===== src/rtl/clock_set_ctrl.sv =====
// Time-set controller for a BCD hh:mm:ss timer: RUN -> edit hour/minute/second -> one-cycle load strobe.
// Optional alarm strobe when CLOCK_SET_ALARM_EN is defined.
module clock_set_ctrl #(
  parameter int TIMEOUT = 1000
) (
  input  logic       CP,
  input  logic       CR,
  input  logic       MODE,
  input  logic       INC,
  input  logic [7:0] Q_H,
  input  logic [7:0] Q_M,
  input  logic [7:0] Q_S,
`ifdef CLOCK_SET_ALARM_EN
  input  logic [7:0] AL_H,
  input  logic [7:0] AL_M,
  output logic       ALARM,
`endif
  output logic       CE_OUT,
  output logic       PE_OUT,
  output logic [7:0] D_H,
  output logic [7:0] D_M,
  output logic [7:0] D_S,
  output logic [1:0] SEL
);

  // state | meaning
  // RUN   | timer counting, keys other than MODE ignored
  // SET_H | editing hour field
  // SET_M | editing minute field
  // SET_S | editing second field
  // LOAD  | one-cycle load strobe, then back to RUN
  typedef enum logic [2:0] {RUN, SET_H, SET_M, SET_S, LOAD} state_t;

  localparam int CW = $clog2(TIMEOUT + 1);

  state_t          state, state_nxt;
  logic            mode_prev, inc_prev;
  logic            mode_ev, inc_ev;
  logic            in_set, timeout;
  logic [CW-1:0]   idle_cnt;
  logic [7:0]      edit_h, edit_m, edit_s;

  // Out-of-range or non-BCD values wrap to 00 rather than propagating garbage.
  function automatic logic [7:0] bcd_inc(input logic [7:0] v, input logic [7:0] max);
    if (v >= max || v[3:0] > 4'd9 || v[7:4] > 4'd9) return 8'h00;
    else if (v[3:0] == 4'd9) return {v[7:4] + 4'd1, 4'd0};
    else return {v[7:4], v[3:0] + 4'd1};
  endfunction

  assign mode_ev = MODE & ~mode_prev;
  assign inc_ev  = INC & ~inc_prev;
  assign in_set  = (state == SET_H) || (state == SET_M) || (state == SET_S);
  assign timeout = in_set && !mode_ev && !inc_ev && (idle_cnt == CW'(TIMEOUT - 1));

  always_ff @(posedge CP) begin
    if (CR) begin
      state     <= RUN;
      mode_prev <= 1'b1;
      inc_prev  <= 1'b1;
    end else begin
      state     <= state_nxt;
      mode_prev <= MODE;
      inc_prev  <= INC;
    end
  end

  always_comb begin
    state_nxt = state;
    case (state)
      RUN:   if (mode_ev) state_nxt = SET_H;
      SET_H: if (mode_ev) state_nxt = SET_M; else if (timeout) state_nxt = RUN;
      SET_M: if (mode_ev) state_nxt = SET_S; else if (timeout) state_nxt = RUN;
      SET_S: if (mode_ev) state_nxt = LOAD;  else if (timeout) state_nxt = RUN;
      LOAD:  state_nxt = RUN;
      default: state_nxt = RUN;
    endcase
  end

  always_comb begin
    CE_OUT = 1'b0;
    PE_OUT = 1'b0;
    SEL    = 2'b00;
    case (state)
      RUN:   CE_OUT = 1'b1;
      SET_H: SEL = 2'b01;
      SET_M: SEL = 2'b10;
      SET_S: SEL = 2'b11;
      LOAD:  PE_OUT = 1'b1;
      default: CE_OUT = 1'b1;
    endcase
  end

  always_ff @(posedge CP) begin
    if (CR) idle_cnt <= '0;
    else if (in_set && !mode_ev && !inc_ev && !timeout) idle_cnt <= idle_cnt + 1'b1;
    else idle_cnt <= '0;
  end

  // MODE takes precedence: a simultaneous INC is dropped.
  always_ff @(posedge CP) begin
    if (CR) begin
      edit_h <= 8'h00;
      edit_m <= 8'h00;
      edit_s <= 8'h00;
    end else begin
      case (state)
        RUN: if (mode_ev) begin
          edit_h <= Q_H;
          edit_m <= Q_M;
          edit_s <= Q_S;
        end
        SET_H: if (inc_ev && !mode_ev) edit_h <= bcd_inc(edit_h, 8'h23);
        SET_M: if (inc_ev && !mode_ev) edit_m <= bcd_inc(edit_m, 8'h59);
        SET_S: if (inc_ev && !mode_ev) edit_s <= bcd_inc(edit_s, 8'h59);
        default: ;
      endcase
    end
  end

  assign D_H = edit_h;
  assign D_M = edit_m;
  assign D_S = edit_s;

`ifdef CLOCK_SET_ALARM_EN
  logic match, match_q;

  assign match = (state == RUN) && ({Q_H, Q_M, Q_S} == {AL_H, AL_M, 8'h00});

  always_ff @(posedge CP) begin
    if (CR) begin
      match_q <= 1'b0;
      ALARM   <= 1'b0;
    end else begin
      match_q <= match;
      ALARM   <= match & ~match_q;
    end
  end
`endif

endmodule

===== config.mk =====
export PLATFORM = asap7
export DESIGN_NAME = clock_set_ctrl
export DESIGN_NICKNAME = d
export VERILOG_FILES = /design/src/rtl/clock_set_ctrl.sv
export SDC_FILE = /design/constraint.sdc
export NUM_CORES = 1
export LEC_CHECK = 0
export ABC_AREA = 1
export BUFFER_PORTS_ARGS = -buffer_cell BUFx2_ASAP7_75t_R
export CAP_MARGIN = 20
export CORE_ASPECT_RATIO = 0.75
export CORE_MARGIN = 0.5
export CORE_UTILIZATION = 55
export CORNER = BC
export DETAILED_ROUTE_END_ITERATION = 8
export HOLD_SLACK_MARGIN = 12.0
export PLACE_DENSITY = 0.87
export SKIP_LAST_GASP = 1
export SLEW_MARGIN = 25
export SYNTH_ARGS = -nofsm -noshare
export SYNTH_HDL_FRONTEND = slang
export SYNTH_SLANG_ARGS = --single-unit

===== constraint.sdc =====
# times in ps, capacitances in fF
create_clock -name CP -period 250 [get_ports CP]
set_input_delay 50 -clock CP [delete_from_list [all_inputs] [get_ports CP]]
set_output_delay 50 -clock CP [all_outputs]
set_load 1 [all_outputs]

After elaboration in Yosys (flattened, before gate mapping)
Index checks and enable logic that the tools add are counted.
{"block": "totals", "ff_bits": 39, "input_bits": 28, "word_cells": 98, "output_inout_bits": 28}
{"block": "classes", "magnitude_cmp": 9, "n_reduce_logical": 28, "bitwise_logic": 5, "muxes": 24, "add_sub_neg": 7, "n_eq_ne": 15}
{"operator": "8-bit two-way mux", "count": 12}
{"operator": "8-bit case mux with 2 select lines", "count": 3}
{"operator": "4-bit by 1-bit adder with 4-bit output (second input constant)", "count": 6}
{"operator": "4-bit > comparator (second input constant)", "count": 6}
{"operator": "8-bit by 7-bit greater-or-equal comparator with 1-bit output (second input constant)", "count": 2}
{"operator": "3-bit two-way mux", "count": 5}
{"operator": "4-bit equality test (second input constant)", "count": 3}
{"operator": "3-bit case mux with 4 select lines", "count": 1}
{"operator": "4-bit AND reduction", "count": 3}
{"operator": "10-bit by 1-bit adder with 10-bit output (second input constant)", "count": 1}
{"operator": "10-bit equality test (second input constant)", "count": 1}
{"operator": "3-bit by 1-bit inequality test with 1-bit output (second input constant)", "count": 3}
{"operator": "3-bit AND reduction", "count": 3}
{"operator": "8-bit by 6-bit greater-or-equal comparator with 1-bit output (second input constant)", "count": 1}
{"operator": "1-bit logical OR", "count": 8}
{"operator": "3-bit by 2-bit equality test with 1-bit output (second input constant)", "count": 2}
{"operator": "2-bit by 1-bit inequality test with 1-bit output (second input constant)", "count": 3}
{"operator": "2-bit case mux with 3 select lines", "count": 1}
{"operator": "2-bit nonzero test", "count": 3}
{"operator": "1-bit logical AND", "count": 5}
{"operator": "4-bit OR reduction", "count": 1}
{"operator": "3-bit by 1-bit equality test with 1-bit output (second input constant)", "count": 1}
{"operator": "3-bit equality test (second input constant)", "count": 1}
{"operator": "1-bit zero test", "count": 3}
{"operator": "6 further kinds", "count": 10}

Depth between registers and ports, before layout
Gate-level depths: netlist of run 1.
{"block": "logic_depth", "depth_word": 10, "depth_mapped": 10, "ltp_nobuf": 10}

Least setup slack after synthesis of run 1
OpenSTA, ideal clock, no wires.
{"block": "synth_path", "path_type": "reg-to-reg", "startpoint": "register state[1]", "endpoint": "register edit_s[5] (netlist: D_S[5])", "required_time_ps": 234.6, "period_less_slack_ps": 201.0, "arrival_ps": 185.6, "stages_incl_launch_ff": 11, "path_slack_ps": 49.0, "setup_time_ps": 15.4, "n_path_buf": 1, "path_cell_list": "DFFHQNx1 BUFx12f INVx5 AND3x4 INVx6 OAI21x1 NAND2x2 NOR2x2 INVx4 NOR2x2 NOR2x2"}
{"block": "synth_between", "elab_chain_len": 3, "word_cells_on_any_way": 8, "classes_between": "eq/ne (4); mux (1); reduce/logical (3)"}
{"item": "start, declared", "line_no": "36", "text": "state_t state, state_nxt;"}
{"item": "start signal, assigned", "line_no": "61", "text": "state <= state_nxt;"}
{"item": "3-bit by 2-bit equality test with 1-bit output / 3-bit zero test (equally long branches)", "line_no": "106", "text": "case (state)"}
{"item": "3-bit by 1-bit inequality test with 1-bit output (no line), or another cell as far along"}
{"item": "4-bit AND reduction (no line)"}
{"item": "end signal, assigned", "line_no": "114", "text": "SET_S: if (inc_ev && !mode_ev) edit_s <= bcd_inc(edit_s, 8'h59);"}
{"item": "end, declared", "line_no": "41", "text": "logic [7:0] edit_h, edit_m, edit_s;"}
Parallel ways exist; a longest one is shown, timed or not.
A chain may end at the register's enable or synchronous reset.

Worst setup path in the final report of run 1
{"block": "layout_path", "startpoint": "register state[1]", "endpoint": "output port CE_OUT"}
{"block": "layout_between", "elab_chain_len": 3, "word_cells_on_any_way": 6, "classes_between": "eq/ne (4); mux (1); reduce/logical (1)"}
{"item": "3-bit by 1-bit equality test with 1-bit output, or another cell as far along", "line_no": "83", "text": "case (state)"}
{"item": "4-bit OR reduction (no line) (*)"}
{"item": "1-bit two-way mux (*)", "line_no": "83"}
{"item": "end, declared", "line_no": "18", "text": "output logic CE_OUT,"}
Every way passes the cells marked *; elsewhere a longest branch is shown, timed or not.

==> impl_metrics.json, run 1 <==
{
  "cts_made_buffers": 5,
  "grt_usage_pct": 9.494,
  "rsz0062_at_grt": "false",
  "grt_max_degree": 19,
  "required_ps": 200,
  "grt_pass1_wl_mm": 1.149,
  "instances_no_fill": 459,
  "vias_per_cell": 6.381,
  "design.core.area_sq_um": 72.43,
  "fillers": 388,
  "post-route-drc-count": 0,
  "dp_cells": 451,
  "rows": 27,
  "slowest_stage": "DFFHQNx1",
  "skew_ps": 4.471,
  "vias": 2929,
  "die_area_sq_um": 93.48,
  "synthTopCellsByCount": "INVx1 (44), NOR2x1 (42), NAND2x1 (41)",
  "synth.avg_cell_area_sq_um": 0.1192,
  "seq_area_sq_um": 11.37,
  "finalCritPeriodShare_pct": 90.46,
  "clock_sinks": 39,
  "crit_type": "reg2out",
  "syn_area_sq_um": 41.25,
  "dr.pass1.iters": 2,
  "path_cells": "NAND2x1 > AND2x2 > NOR2x1 > BUFx2",
  "fmax_ghz": 4.422,
  "cts_root_buf": "BUFx2",
  "clkTransAtPathRegs_ps": 29,
  "syn_to_final_growth_pct": 14.46,
  "num_antenna_cells": 0,
  "tritoncts": "done",
  "place_area_sq_um": 46.10,
  "fin_crit_ps": 226.2,
  "fin_util_pct": 65.18,
  "gp_congestion": 0.5532,
  "synth.area.top_cells": "DFFHQNx1 (28%), NOR2x1 (8.9%), NAND2x1 (8.7%)",
  "layout.nets": 432,
  "synth.largest_area_cell": "DFFHQNx1",
  "ys_ff_latch": 39,
  "p_per_area_nw_per_um2": 12920,
  "die_x_um": 11.00,
  "fin_setup_tns_ps": 0,
  "final_layout_size_suffix_gt1_share_pct": 31.36,
  "port_buffers": 55,
  "drv_cap": 0,
  "overflow": 0,
  "critPathMaxStageDelay_ps": 67,
  "worst-slew-pin-transition_ps": 68.05,
  "start_util_pct": 56.95,
  "wirelength_um": 689,
  "cts_buffer_depth": 2,
  "power.leakage_nw": 28.83,
  "multi_input_area_sq_um": 26.11,
  "critPathMaxFanout": 7,
  "stdcell_area_sq_um": 47.21,
  "die_height_um": 8.499,
  "synthCells": 346,
  "synth_top_area_share_pct": 27.57,
  "status": "finished, final reports clean",
  "crit_path_end_kind": "output port",
  "clkLatencyLatePin_ps": 40,
  "ctsHoldBuffers": 0,
  "hpwlAfterDp_um": 557.9,
  "htreeDepth": 2,
  "cp-start-kind": "flop",
  "ys_warn_count": 1,
  "hold_violations": 0,
  "slew_headroom_pct": 78.73,
  "synth_nets": 374,
  "drt_iter0_drc": 25,
  "wire_per_inst_um": 1.501,
  "arrival_ps": 176,
  "yosysMostFrequentCell": "INVx1",
  "grt_pass1_vias": 2827,
  "slew_violations": 0,
  "cts_setup_buffers": 0,
  "io_pins": 56,
  "irDropWorstVdd_mv": 5.122,
  "cts-resized-gates": 0,
  "yosysSeqAreaShare_pct": 27.57,
  "hp-class": "in2reg",
  "synth_flop_cell": "DFFHQNx1",
  "ys_async_sr_fraction_pct": 0,
  "synth.distinct_cells": 31,
  "setup_viol": 0,
  "ant_nets": 0
}
==> path summary, 6_finish.rpt <==
check / cells after the start / end / from / slack [ps]
worst max-delay path: 4 / CE_OUT / state[1] / 24
worst min-delay path: 3 / D_M[6] / Q_M[6] / 22
worst max register to register: 9 / D_S[6] / state[1] / 26
worst min register to register: 2 / idle_cnt[1] / idle_cnt[1] / 46
==> cells by family after synthesis <==
logic type	share of synthesized area, %
flip-flops	27.57
XOR/XNOR	2.722
AO/OA/AOI/OAI	20.47
AND/OR/NAND/NOR	40.12
buffers and inverters	9.120
==> registers in the layout, indices dropped and copies added, names as in the netlist <==
register / flops
D_H: 8
mode_prev: 1
state: 3
D_S: 8
idle_cnt: 10
inc_prev: 1
D_M: 8
==> area by class of cell <==
class | instances | area share (%)
Sequential cell | 39 | 24.09
Timing Repair Buffer | 60 | 9.419
Inverter | 52 | 5.497
Tap cell | 54 | 3.335
Multi-Input combinational cell | 246 | 55.31
Clock buffer | 8 | 2.347
==> where the power goes <==
| part | total, mW | leakage (nW) | switching [mW] | internal, mW |
|---|---|---|---|---|
| logic | 0.146 | 21.5 | 0.0812 | 0.0652 |
| registers | 0.269 | 6.33 | 0.0178 | 0.251 |
| clock network | 0.194 | 0.946 | 0.0820 | 0.112 |
| total | 0.610 | 28.8 | 0.181 | 0.429 |
==> critical path, delay by kind of cell, from the launching register on <==
| kind | cells | cell delay (ps) |
|---|---|---|
| flops | 1 | 67 |
| simple gates | 3 | 54 |
| buf+inv | 1 | 15 |
==> layer usage <==
| layer | wire length, um | part of all wire, % | vias up | global-route usage, % |
|---|---|---|---|---|
| M4 | 53 | 7.7 | 39 | 2.915 |
| M7 | 0 | 0 | - | 0 |
| M6 | 0 | 0 | 0 | 0 |
| M2 | 284 | 41 | 1533 | 21.28 |
| M1 | - | - | 1220 | - |
| M3 | 328 | 48 | 137 | 19.23 |
| M5 | 22 | 3.2 | 0 | 2.466 |
==> per-stage QoR <==
step	worst slack, ps	total power [mW]	hold WS [ps]
after floorplan	49.01	0.3944	42.25
after global placement	27.26	0.4228	43.11
after detailed placement	22.84	0.4253	43.94
after CTS	22.55	0.6127	21.54
after global routing	15.72	0.6257	20.43
final	23.84	0.6098	21.66
==> cell usage in the layout (no fill, tap or decap), drive strengths merged <==
cell type | netlist | routed
BUF | 9 | 68
NOR2 | 53 | 53
INV | 52 | 52
NAND2 | 44 | 44
DFFHQN | 39 | 39
OAI21 | 30 | 30
AND2 | 21 | 21
AOI21 | 21 | 21
AND3 | 19 | 19
AO21 | 15 | 15
NAND3 | 8 | 8
XOR2 | 6 | 6
OR4 | 5 | 5
AOI211 | 5 | 5
NOR3 | 5 | 5
OR2 | 4 | 4
OR3 | 4 | 4
OA21 | 3 | 3
AND4 | 2 | 2
XNOR2 | 1 | 1
No activity file was read; power rests on OpenSTA's default activity.
==> run 2, diff against run 1 <==
Settings changed: ABC_AREA 1 to default, CAP_MARGIN 20 to 30, PLACE_DENSITY 0.87 to 0.83.
==> run 2 against run 1 <==
  * Wire length is 4.2% lower
  * Clock skew is 0.79 ps lower
  * Sequential cell count stayed put
  * Global-route usage is 1.1 points higher
  * Sequential power is 4% lower
  * Critical endpoint unchanged
  * Largest cell class unchanged
==> impl_metrics.json, run 2 <==
{
  "status": "finished, final reports clean",
  "final_cell_mix": "BUFx2 (60), DFFHQNx1 (39), INVx1 (31)",
  "synth_top_area_share_pct": 33.46,
  "cts_root_buf": "BUFx2",
  "clkTransAtPathRegs_ps": 28,
  "drv_cap": 0,
  "grt_usage_pct": 10.63,
  "slew_headroom_pct": 81.10,
  "fillers": 342,
  "rows": 25,
  "die_height_um": 7.807,
  "crit_path_end_kind": "output port",
  "arrival_ps": 177,
  "tritoncts": "done",
  "p_per_area_nw_per_um2": 12630,
  "cp-start-kind": "flop",
  "layout.nets": 360,
  "place_area_sq_um": 38.70,
  "cts-resized-gates": 0,
  "slew_violations": 0,
  "critPathMaxStageDelay_ps": 63,
  "irDropWorstVdd_mv": 4.215,
  "clock_power_share_pct": 33.2,
  "grt_pass1_wl_mm": 1.059,
  "cp_num_buf_inv": 1,
  "power_frac_seq_pct": 51.6,
  "hold_violations": 0,
  "synth.avg_cell_area_sq_um": 0.1218,
  "synth_nets": 307,
  "ys_async_sr_fraction_pct": 0,
  "power.leakage_nw": 24.98,
  "worst-slew-pin-transition_ps": 60.49,
  "finalCritPeriodShare_pct": 90.78,
  "stdcell_area_sq_um": 39.57,
  "rsz0062_at_grt": "false",
  "htreeDepth": 2,
  "synth.distinct_cells": 32,
  "regMostFlops": "idle_cnt",
  "intPower_mw": 0.3687,
  "dr.pass1.iters": 4,
  "fin_setup_tns_ps": 0,
  "vias": 2739,
  "hpwlAfterDp_um": 492.5,
  "overflow": 0,
  "cts_buffer_depth": 2,
  "grt_max_degree": 19,
  "hp-class": "in2reg",
  "p_sw_mw": 0.1309,
  "clkLatencyLatePin_ps": 40,
  "largest_reg_flops": 10,
  "wirelength_um": 660,
  "syn_to_final_growth_pct": 16.43,
  "cts_setup_buffers": 0,
  "grt_pass1_vias": 2405,
  "switching_share_pct": 26.19,
  "setup_viol": 0,
  "gp_congestion": 0.5433,
  "yosysMostFrequentCell": "DFFHQNx1",
  "crit_family": "flip-flops",
  "final_common_cell": "BUFx2",
  "io_pins": 56,
  "path_cells": "NAND2x1 > XNOR2x2 > BUFx2",
  "ys_warn_count": 1,
  "required_ps": 200,
  "port_buffers": 55,
  "synth_flop_cell": "DFFHQNx1",
  "fmax_ghz": 4.406,
  "synth.largest_area_cell": "DFFHQNx1",
  "die_area_sq_um": 78.66,
  "seq_area_sq_um": 11.37,
  "fin_crit_ps": 226.9,
  "holdWs_ps": 25.26,
  "start_util_pct": 55.83,
  "vias_per_cell": 7.170,
  "die_x_um": 10.08,
  "synth.area.top_cells": "DFFHQNx1 (33%), NAND2x1 (5.9%), OA211x2 (5.1%)",
  "critPathMaxFanout": 11,
  "ant_nets": 0,
  "p_comb_share_pct": 15.2,
  "cts_made_buffers": 5,
  "crit_type": "reg2out",
  "ctsHoldBuffers": 0,
  "post-route-drc-count": 0,
  "wire_per_inst_um": 1.728,
  "num_antenna_cells": 0,
  "design.core.area_sq_um": 60.87,
  "drt_iter0_drc": 68,
  "clock_sinks": 39,
  "ys_ff_latch": 39,
  "yosysSeqAreaShare_pct": 33.46,
  "multi_input_area_sq_um": 19.96,
  "synthCells": 279,
  "final_layout_size_suffix_gt1_share_pct": 38.55,
  "slowest_stage": "DFFHQNx1",
  "skew_ps": 3.678,
  "syn_area_sq_um": 33.99,
  "synthTopCellsByCount": "DFFHQNx1 (39), INVx1 (31), NAND2x1 (23)"
}
run 2: cell types whose count changed after synthesis, moves of 8 or more:
| cell | before | now |
|---|---|---|
| OR2x2 | 4 | 12 |
| NAND2x1 | 41 | 23 |
| INVx1 | 44 | 31 |
| AOI21x1 | 21 | 6 |
| NOR2x2 | 11 | 0 |
| NOR2x1 | 42 | 9 |
| OAI21x1 | 30 | 5 |
| OR3x1 | 4 | 16 |
| OA211x2 | 0 | 15 |
run 2: path summary, 6_finish.rpt:
kind	startpoint	end	slack (ps)	cells past startpoint
min	INC	inc_prev	25	2
max	state[0]	CE_OUT	23	3
max reg2reg	state[0]	D_S[4]	37	5
min reg2reg	idle_cnt[8]	idle_cnt[8]	46	2
run 2: cells by family (layout without fill, tap and decap cells):
| kind of cell | after synthesis | in the layout | share of synthesized area (%) |
|---|---|---|---|
| flops | 39 | 39 | 33.46 |
| compound gates | 70 | 70 | 24.15 |
| simple gates | 118 | 118 | 32.22 |
| xor+xnor | 5 | 5 | 2.360 |
| buf+inv | 47 | 100 | 7.808 |
run 2: metrics by stage:
step | utilization [%] | worst slack (ps) | total power, mW | instances
after floorplan | - | 56.50 | 0.3201 | 279
after global placement | 63.57 | 35.42 | 0.3420 | 375
after detailed placement | 63.57 | 32.70 | 0.3429 | 375
after CTS | 65.01 | 22.70 | 0.5000 | 382
after global routing | 65.01 | 16.04 | 0.5114 | 382
final | 65.01 | 23.05 | 0.4996 | 382
run 2: area by class of cell:
type	count	area share (%)
Timing Repair Buffer	59	11.02
Sequential cell	39	28.74
Inverter	34	3.906
Clock buffer	6	2.027
Clock inverter	1	0.1842
Tap cell	50	3.685
Multi-Input combinational cell	193	50.44
run 2: routing by layer:
metal | part of all wire (%) | GRT usage (%) | vias up | wire length, um
M3 | 44 | 18.35 | 182 | 293
M6 | 0 | 0 | 0 | 0
M7 | 0 | 0 | - | 0
M4 | 12 | 3.243 | 29 | 81
M2 | 41 | 27.57 | 1429 | 269
M5 | 2.4 | 2.811 | 0 | 16
M1 | - | - | 1099 | -
run 2: worst register-to-register path: cells and delay by family, from the launching register on:
family / cells / stage delay (ps)
compound gates: 3 / 81
flops: 1 / 64
simple gates: 2 / 69
run 2: power groups by stage:
stage | clock network (mW) | logic [mW] | registers (mW)
floorplan | 0 | 0.0570 | 0.263
global placement | 0 | 0.0753 | 0.267
detailed placement | 0 | 0.0759 | 0.267
CTS | 0.166 | 0.0762 | 0.258
global route | 0.173 | 0.0795 | 0.259
finish | 0.166 | 0.0760 | 0.258
==> run 3, diff against run 2 <==
Settings changed: CORE_MARGIN 0.5 to default, CTS_BUF_LIST from default to BUFx4_ASAP7_75t_R.
==> run 3 against run 2 <==
  * Clock-buffer cell count shrank 1
  * Power shrank 5.6%
  * Clock power shrank 17%
  * Hold slack lost 2.9 ps
  * Largest cell class unchanged
==> impl_metrics.json, run 3 (synthesis gave the netlist of run 2 again) <==
{
  "hold_end": "inc_prev",
  "final_common_cell": "BUFx2",
  "cp_num_buf_inv": 1,
  "crit_family": "flip-flops",
  "port_buffers": 55,
  "die_area_sq_um": 97.55,
  "syn_to_final_growth_pct": 15.74,
  "cts_buffer_depth": 2,
  "final_layout_size_suffix_gt1_share_pct": 38.74,
  "crit_type": "reg2out",
  "power_mw": 0.4715,
  "place_area_sq_um": 38.64,
  "dp_cells": 373,
  "clkTransAtPathRegs_ps": 19,
  "gp_congestion": 0.5414,
  "critPathMaxFanout": 11,
  "tritoncts": "done",
  "r2r-start": "state[0]",
  "grt_usage_pct": 8.916,
  "vias_per_cell": 7.202,
  "hold_violations": 0,
  "clkLatencyLatePin_ps": 43,
  "post-route-drc-count": 0,
  "rsz0062_at_grt": "false",
  "p_per_area_nw_per_um2": 11990,
  "cts_root_buf": "BUFx4",
  "io_pins": 56,
  "wirelength_um": 683,
  "drt_iter0_drc": 92,
  "r2r_cells": 5,
  "pre_cts_slack_ps": 33.84,
  "ctsHoldBuffers": 0,
  "htreeDepth": 2,
  "setup_viol": 0,
  "die_height_um": 8.807,
  "critPathMaxStageDelay_ps": 61,
  "design.core.area_sq_um": 58.44,
  "largest_reg_flops": 10,
  "fin_setup_tns_ps": 0,
  "layout.nets": 360,
  "cp-start-kind": "flop",
  "cts_made_buffers": 5,
  "ant_nets": 0,
  "fillers": 328,
  "r2r_slack_ps": 39,
  "required_ps": 200,
  "dr.pass1.iters": 4,
  "power.leakage_nw": 24.75,
  "stdcell_area_sq_um": 39.34,
  "setup_ws_ps": 19.65,
  "overflow": 0,
  "hold_start": "INC",
  "num_antenna_cells": 0,
  "grt_pass1_vias": 2566,
  "slew_headroom_pct": 81.42,
  "fmax_ghz": 4.341,
  "wire_per_inst_um": 1.793,
  "finalCritPeriodShare_pct": 92.14,
  "final_cell_mix": "BUFx2 (55), DFFHQNx1 (39), INVx1 (31)",
  "vias": 2744,
  "hold_depth": 2,
  "grt_pass1_wl_mm": 1.137,
  "regMostFlops": "idle_cnt",
  "hp-class": "in2reg",
  "clock_sinks": 39,
  "slew_violations": 0,
  "skew_ps": 2.609,
  "instances_no_fill": 381,
  "wl_m3_um": 302,
  "hpwlAfterDp_um": 520.3,
  "worst-slew-pin-transition_ps": 59.45,
  "r2r_end": "D_S[4]",
  "timing.critical_path.from": "state[0]",
  "cts_setup_buffers": 0,
  "cts-resized-gates": 0,
  "path_cells": "NAND2x1 > XNOR2x2 > BUFx2",
  "status": "finished, final reports clean",
  "wl_m2_um": 269,
  "wl_m4_um": 85,
  "crit_path_end_kind": "output port",
  "holdWs_ps": 22.40,
  "die_x_um": 11.08,
  "irDropWorstVdd_mv": 3.282,
  "arrival_ps": 180,
  "slowest_stage": "DFFHQNx1",
  "path_depth": 3,
  "grt_max_degree": 19,
  "drv_cap": 0,
  "fin_crit_ps": 230.4,
  "start_util_pct": 58.16,
  "fin_util_pct": 67.32,
  "rows": 24
}
run 3: cell types whose count changed in the layout (fill, tap and decap cells not counted):
cell,delta
BUFx4,+5
BUFx24,-1
BUFx2,-5
INVx2,+2
run 3: final cells by class:
type | instances | area [sq um] | area share (%)
clock buffers | 5 | 0.5103 | 1.297
clock inverters | 3 | 0.1895 | 0.4818
inverters | 34 | 1.545 | 3.929
multi-input cells | 193 | 19.96 | 50.74
flip-flops and latches | 39 | 11.37 | 28.91
well taps | 48 | 1.400 | 3.558
repair buffers | 59 | 4.359 | 11.08
run 3: layer usage:
metal / vias up / track usage [%] / part of all wire, %
M7: - / 0 / 0
M6: 0 / 0 / 0
M5: 0 / 3.062 / 3.7
M4: 32 / 2.491 / 12
M3: 216 / 16.04 / 44
M2: 1396 / 21.88 / 39
M1: 1100 / - / -
run 3: worst reg2reg max path, stage by stage (launching register included):
cell	delay, ps
DFFHQNx1	63
NAND2x1	23
OR3x1	44
OA21x2	31
AO221x1	24
OA211x2	25
run 3: report_power, final:
group | leakage, nW | internal [mW] | switching, mW
sequential | 6.35 | 0.245 | 0.0132
clock | 0.495 | 0.0528 | 0.0842
combinational | 17.9 | 0.0416 | 0.0347
run 3: worst max path at each step:
stage	endpoint
final	CE_OUT
after global routing	CE_OUT
after CTS	CE_OUT
after detailed placement	D_H[5]
after global placement	D_H[4]
after floorplan	D_M[3]
